**src/rtl/cache_pkg.sv**
```systemverilog
// cache_pkg: line geometry constants and line-transfer FSM encoding
package cache_pkg;
   localparam int ADDR_W     = 32;
   localparam int WORD_W     = 8;
   localparam int LINE_WORDS = 8;
   localparam int OFFSET_W   = $clog2(LINE_WORDS);
   localparam int LINE_W     = WORD_W * LINE_WORDS;
   typedef enum logic [1:0] {IDLE, WB, FILL, RESP} state_t;
endpackage

```
**src/rtl/line_fill_engine.sv**
```systemverilog
// line_fill_engine: serialises victim writeback and line refill into byte-wide memory accesses
module line_fill_engine
   import cache_pkg::*;
(
   input  logic              clk,
   input  logic              rst,
   input  logic              req_valid,
   output logic              req_ready,
   input  logic              req_wb,
   input  logic [ADDR_W-1:0] req_wb_addr,
   input  logic [LINE_W-1:0] req_wb_line,
   input  logic [ADDR_W-1:0] req_fill_addr,
   output logic              resp_valid,
   input  logic              resp_ready,
   output logic [LINE_W-1:0] resp_line,
   output logic              busy,
   output logic [ADDR_W-1:0] mem_addr,
   output logic [WORD_W-1:0] mem_wdata,
   output logic              mem_we,
   input  logic [WORD_W-1:0] mem_rdata
);
   localparam logic [ADDR_W-1:0] OFF_MASK = ADDR_W'(LINE_WORDS - 1);
   state_t              state_q, state_d;
   logic [OFFSET_W-1:0] cnt_q, cnt_d;
   logic [ADDR_W-1:0]   wb_base_q, fill_base_q;
   logic [LINE_W-1:0]   wb_line_q, resp_line_q;
   logic                accept, last;
   assign accept = req_valid && (state_q == IDLE);
   assign last   = &cnt_q;
   // state register
   always_ff @(posedge clk or posedge rst) begin
      if (rst) state_q <= IDLE;
      else     state_q <= state_d;
   end
   // next state and byte counter; counter wraps naturally at the end of each phase
   always_comb begin
      state_d = state_q;
      cnt_d   = (state_q == WB || state_q == FILL) ? cnt_q + OFFSET_W'(1) : '0;
      case (state_q)
         IDLE:    if (req_valid) state_d = req_wb ? WB : FILL;
         WB:      if (last) state_d = FILL;
         FILL:    if (last) state_d = RESP;
         default: if (resp_ready) state_d = IDLE;
      endcase
   end
   // outputs decoded from state; RESP keeps pointing at the last fill byte
   always_comb begin
      req_ready  = (state_q == IDLE);
      busy       = (state_q != IDLE);
      resp_valid = (state_q == RESP);
      mem_we     = (state_q == WB);
      mem_addr   = (state_q == WB)   ? wb_base_q | ADDR_W'(cnt_q) :
                   (state_q == FILL) ? fill_base_q | ADDR_W'(cnt_q) :
                   (state_q == RESP) ? fill_base_q | OFF_MASK : '0;
      mem_wdata  = (state_q == WB) ? wb_line_q[WORD_W*cnt_q +: WORD_W] : '0;
      resp_line  = resp_line_q;
   end
   // request capture on acceptance only, and byte-wise fill reassembly
   always_ff @(posedge clk or posedge rst) begin
      if (rst) begin
         cnt_q       <= '0;
         wb_base_q   <= '0;
         fill_base_q <= '0;
         wb_line_q   <= '0;
         resp_line_q <= '0;
      end else begin
         cnt_q <= cnt_d;
         if (accept) begin
            fill_base_q <= req_fill_addr & ~OFF_MASK;
            if (req_wb) begin
               wb_base_q <= req_wb_addr & ~OFF_MASK;
               wb_line_q <= req_wb_line;
            end
         end
         if (state_q == FILL) resp_line_q[WORD_W*cnt_q +: WORD_W] <= mem_rdata;
      end
   end
endmodule
```
**config.mk**
```make
export PLATFORM = ihp-sg13g2
export DESIGN_NAME = line_fill_engine
export DESIGN_NICKNAME = d
export VERILOG_FILES = /design/src/rtl/cache_pkg.sv /design/src/rtl/line_fill_engine.sv
export SDC_FILE = /design/constraint.sdc
export NUM_CORES = 1
export LEC_CHECK = 0
export ABC_AREA = 1
export BUFFER_PORTS_ARGS = -buffer_cell sg13g2_buf_2
export CAP_MARGIN = 20
export CELL_PAD_IN_SITES_DETAIL_PLACEMENT = 0
export CELL_PAD_IN_SITES_GLOBAL_PLACEMENT = 1
export CORE_ASPECT_RATIO = 0.8
export CORE_MARGIN = 20
export CORE_UTILIZATION = 46
export CTS_CLUSTER_DIAMETER = 200
export CTS_CLUSTER_SIZE = 6
export DETAILED_ROUTE_END_ITERATION = 7
export PLACE_DENSITY = 0.95
export SLEW_MARGIN = 20
export SYNTH_ARGS = -nofsm -noshare
export SYNTH_HDL_FRONTEND = slang
export SYNTH_SLANG_ARGS = --single-unit
```
**constraint.sdc**
```tcl
create_clock -name clk -period 6.3 [get_ports clk]
set_input_delay 0.315 -clock clk [delete_from_list [all_inputs] [get_ports clk]]
set_output_delay 0.315 -clock clk [all_outputs]
set_load 0.02 [all_outputs]
```
==> impl_metrics.ini, run 1 <==
[setup_path]
path_max_fanout = 8
critPathKind = reg -> out
startpoint = state_q[0]
r2r-start = state_q[1]
required_ns = 5.98
rrSetupSlack_ns = 4.16
reg2reg_to = wb_line_q[3]
cp.arrival_ns = 1.87
crit_path_end_kind = output pin
startpoint_type = register
cp-endpoint = mem_addr[24]
reg2reg_depth = 8

[floorplan]
die-width_um = 244
die_h_um = 203
ios = 249
die_area_mm2 = 0.0497
num_rows = 42
initial_utilization = 0.474
n_tap_cell = 0
core-area_mm2 = 0.0324

[placement]
place.gp.congestion = 0.568
io_buffers = 242
placed_cell_area_mm2 = 0.0176
hpwl_mm = 27.7

[cells_and_area]
multi_input_area_mm2 = 0.00512
drive_above_1_share = 0.275
seq_area_mm2 = 0.00936
nNetsFinal = 1272
diodes = 0
syn_to_final_growth_pct = 24.5
fillers = 1665
design_area_mm2 = 0.0191

[power]
p_per_area_mw_per_mm2 = 268
p_leak_nw = 971
vdd_drop_max_v = 0.00360

[routing]
postRouteAntennaNets = 0
via_count = 6416
drt_wl_total_mm = 34.5
drt_first_pass_iters = 4
wire_per_inst_um = 30.5
viasPerCell = 5.68
drc = 0
first_iter_violations = 243

[yosys]
synth_nets = 933
synth_compound_area_frac = 0.0843
synthTopCellsByCount = dfrbpq_1 (191), nand2_1 (136), mux2_1 (91)
synthCells = 792
yosys.area_share.xor_xnor = 0.000945
yosys-top-cells-area = dfrbpq_1 (61%), mux2_1 (11%), nand2_1 (6.4%)
synth_comb_area_leader = simple AND/OR/NAND/NOR gates
seq_area_frac_synth = 0.609
yosysWarnings = 1
synth_flop_cell = dfrbpq_1
ys_seq_elements = 191
yosysTopAreaCell = dfrbpq_1
synth_mux_area_frac = 0.108
synth_top_area_frac = 0.609
syn_avg_cell_area_um2 = 19.4
yosys.area_share.simple = 0.141
syn_area_mm2 = 0.0154
yosysMostFrequentCell = dfrbpq_1
netlist-cell-type-count = 22

[timing]
hold_viol = 0
drv_fanout = 1
tns_ns = 0
max_freq_ghz = 0.457
finalSetupViolCount = 0
drv_slew = 0
rsz0062_at_grt = no
tightest_slew_ns = 0.388
holdWs_ns = 0.125
slew_headroom = 0.845
skew_ns = 0.00510
fin_crit_sh = 0.348
period_minus_slack_ns = 2.19

[hold_path]
hold_class = in -> reg

[global_route]
grt_pass1_wl_mm = 51.4
grt_util_all_layers = 0.0909
grt_max_degree = 17
antenna_found_initial = 0
grt_pass1_vias = 6943
globalRouteOverflowTotal = 0

[run_status]
violations = max-fanout violations
status = complete, but fails checks

[clock_network]
root_buffer = buf_8
cts_num_sinks = 191
cts-resized-gates = 0
cts.clk_slew.worst_paths_ns = 0.03
cts_tree = built
cts_max_level = 5
cts_buffers = 49
clockBufferDepth = 3
hold_buffers = 0
postCtsSetupBuffers = 0
clock_latency_ns = 0.37

[flow_run]
drv_cap = 0
## flip-flops by register name, summed over array words and instances (netlist names)
name / flops
state_q: 2
wb_line_q: 64
resp_line: 64
fill_base_q: 29
wb_base_q: 29
cnt_q: 3
## kinds of logic after synthesis
kind of cell | count (synthesis)
simple gates | 273
flops | 191
compound gates | 142
buf+inv | 94
mux | 91
xor+xnor | 1
## placed cells by master, fill, tap and decap left out, drive strengths merged
cell type  Yosys  final
inv           51     52
buf           43    380
o21ai         79     79
nor3           6      6
a22oi          4      4
nor2          64     64
mux2          91     91
nand2b         1      1
nand3         20     20
xor2           1      1
dfrbpq       191    191
nor2b         37     37
a21oi         59     59
nand2        145    145
## power by group
part	internal, mW	switching, mW
Sequential	2.43	0.196
Clock	0.753	0.367
Combinational	0.599	0.786
Total	3.78	1.35
## critical path: stages, from the launching register on
cell and delay, ns:
dfrbpq_1 0.26, inv_1 0.07, nor2_1 0.31, buf_1 0.24, buf_1 0.18, buf_1 0.17
nand2_1 0.08, o21ai_1 0.06, buf_2 0.13
## metal layers
layer	wire [um]	track usage	vias up
Metal3	17000	0.162	54
Metal4	254	0	0
Metal5	0	0	-
Metal1	-	-	3447
Metal2	17300	0.205	2915
## through the flow
step / util / std cells / power, mW / setup slack (ns)
floorplan: - / 792 / 3.52 / 2.54
global placement: 0.544 / 1080 / 3.99 / 4.21
global route: 0.590 / 1130 / 5.37 / 3.86
finish: 0.590 / 1130 / 5.13 / 4.11
detailed placement: 0.544 / 1080 / 4.04 / 4.14
CTS: 0.590 / 1130 / 5.17 / 4.03
## area by class of cell
class	instances	share of cell area
inverter	51	0.0153
multi-input combinational	507	0.268
timing repair buffer	331	0.149
clock buffer	49	0.0787
clock inverter	1	0.000285
sequential	191	0.489
## how the worst min path moves through the flow
stage	startpoint	depth (start not counted)	slack, ns	endpoint
6_report	req_fill_addr[20]	3	0.13	fill_base_q[20]
3_5_place_dp	resp_line[5]	2	0.28	resp_line[5]
4_1_cts	req_fill_addr[15]	3	0.1	fill_base_q[15]
2_1_floorplan	wb_line_q[52]	2	0.27	wb_line_q[52]
5_1_grt	req_fill_addr[15]	3	0.10	fill_base_q[15]
3_3_place_gp	resp_line[8]	2	0.28	resp_line[8]
No activity file was read; power rests on OpenSTA's default activity.
==> inputs of run 2 (changes only) <==
--- a/config.mk
+++ b/config.mk
@@ -12,11 +12,11 @@
 export CELL_PAD_IN_SITES_GLOBAL_PLACEMENT = 1
 export CORE_ASPECT_RATIO = 0.8
 export CORE_MARGIN = 20
-export CORE_UTILIZATION = 46
+export CORE_UTILIZATION = 43
 export CTS_CLUSTER_DIAMETER = 200
 export CTS_CLUSTER_SIZE = 6
 export DETAILED_ROUTE_END_ITERATION = 7
-export PLACE_DENSITY = 0.95
+export PLACE_DENSITY = 0.9
 export SLEW_MARGIN = 20
 export SYNTH_ARGS = -nofsm -noshare
 export SYNTH_HDL_FRONTEND = slang
==> constraint.sdc (replaced) <==
create_clock -name clk -period 2.3 [get_ports clk]
set_input_delay 0.115 -clock clk [delete_from_list [all_inputs] [get_ports clk]]
set_output_delay 0.115 -clock clk [all_outputs]
set_load 0.02 [all_outputs]
==> impl_metrics.ini, run 2 (synthesis gave the netlist of run 1 again) <==
[run_status]
status = complete, but fails checks
violations = max-fanout violations

[floorplan]
n_tap_cell = 0
core-area_mm2 = 0.0350
die-width_um = 251
num_rows = 44
ios = 249
initial_utilization = 0.438
die_area_mm2 = 0.0525
die_h_um = 209

[placement]
place.gp.congestion = 0.563
io_buffers = 242
placed_cell_area_mm2 = 0.0178
place_worst_setup_slack_ns = 0.725
hpwl_mm = 27.1

[cells_and_area]
design_area_mm2 = 0.0213
diodes = 0
most-common-layout-cells = buf_2 (250), dfrbpq_1 (191), nand2_1 (136)
syn_to_final_growth_pct = 38.5
fillers = 1703
drive_above_1_share = 0.258
nNetsFinal = 1403
layout_commonest_cell = buf_2

[power]
p_leak_nw = 1060
vdd_drop_max_v = 0.00965
power.total_mw = 14.2
p_per_area_mw_per_mm2 = 668

[setup_path]
crit_path_end_kind = output pin
critPathKind = reg -> out
cp.arrival_ns = 1.88
startpoint_type = register
path_max_fanout = 8
required_ns = 2.18

[global_route]
grt_pass1_wl_mm = 55.9
antenna_found_initial = 0
grt_pass1_vias = 7515
grt_max_degree = 17
grt_util_all_layers = 0.0937
globalRouteOverflowTotal = 0

[timing]
hold_viol = 0
skew_ns = 0.00614
finalSetupViolCount = 0
drv_slew = 0
rsz0062_at_grt = no
fin_crit_sh = 0.867
tightest_slew_ns = 0.424
tns_ns = 0
drv_fanout = 1
fin_ws_ns = 0.306
period_minus_slack_ns = 1.99
max_freq_ghz = 0.502
slew_headroom = 0.831

[clock_network]
cts.clk_slew.worst_paths_ns = 0.03
root_buffer = buf_8
cts_num_sinks = 191
cts-resized-gates = 0
cts_tree = built
postCtsSetupBuffers = 0
clockBufferDepth = 3
clock_latency_ns = 0.37
cts_max_level = 5
hold_buffers = 123
cts_buffers = 49

[routing]
drt_wl_total_mm = 37.8
drc = 0
drt_first_pass_iters = 4
first_iter_violations = 300
via_count = 7095
viasPerCell = 5.63
wire_per_inst_um = 30.0
postRouteAntennaNets = 0

[hold_path]
hold_class = in -> async

[flow_run]
drv_cap = 0
run 2: power breakdown:
group          switching [mW]  total [mW]  internal (mW)
Sequential              0.549        7.21           6.66
Combinational            2.16        3.94           1.78
Clock                   0.997        3.06           2.06
run 2: critical path, stage by stage (launching register included):
cell and delay (ns):
dfrbpq_1 0.26, buf_1 0.18, nor2_1 0.36, buf_1 0.23, nand2_1 0.07, nor2b_1 0.08
nand2_1 0.03, nand2_1 0.05, nor2b_1 0.10, buf_2 0.14
run 2: metrics by stage:
step           hold WS, ns   util  std cells
5_1_grt             0.0131  0.607       1261
2_1_floorplan        0.229      -        792
3_5_place_dp         0.280  0.507       1088
4_1_cts            0.00186  0.607       1261
3_3_place_gp         0.277  0.507       1088
6_report            0.0256  0.607       1261
run 2: final timing paths:
check,cells past startpoint,from,to,slack (ns)
worst max-delay path,9,cnt_q[0],mem_wdata[1],0.31
worst min-delay path,2,rst,wb_base_q[16],0.03
worst max register to register,6,state_q[1],wb_line_q[31],0.78
worst min register to register,2,resp_line[38],resp_line[38],0.28
max in group asynchronous,5,rst,wb_line_q[33],1.54
min in group clk,3,req_valid,fill_base_q[28],0.06
run 2: final cells by class:
cell class | instances | area (um2) | share of cell area
sequential | 191 | 9360 | 0.440
multi-input combinational | 507 | 5120 | 0.241
timing repair buffer | 462 | 4990 | 0.234
clock buffer | 49 | 1500 | 0.0707
inverter | 51 | 294 | 0.0138
clock inverter | 1 | 5.44 | 0.000256
run 2: routing by layer:
metal   vias up  part of all wire  routed length, um  track usage
Metal2     3251              0.54              20300        0.228
Metal3      126              0.44              16700        0.153
Metal4        0             0.022                829     0.000570
Metal5        -                 0                  0            0
Metal1     3718                 -                  -            -
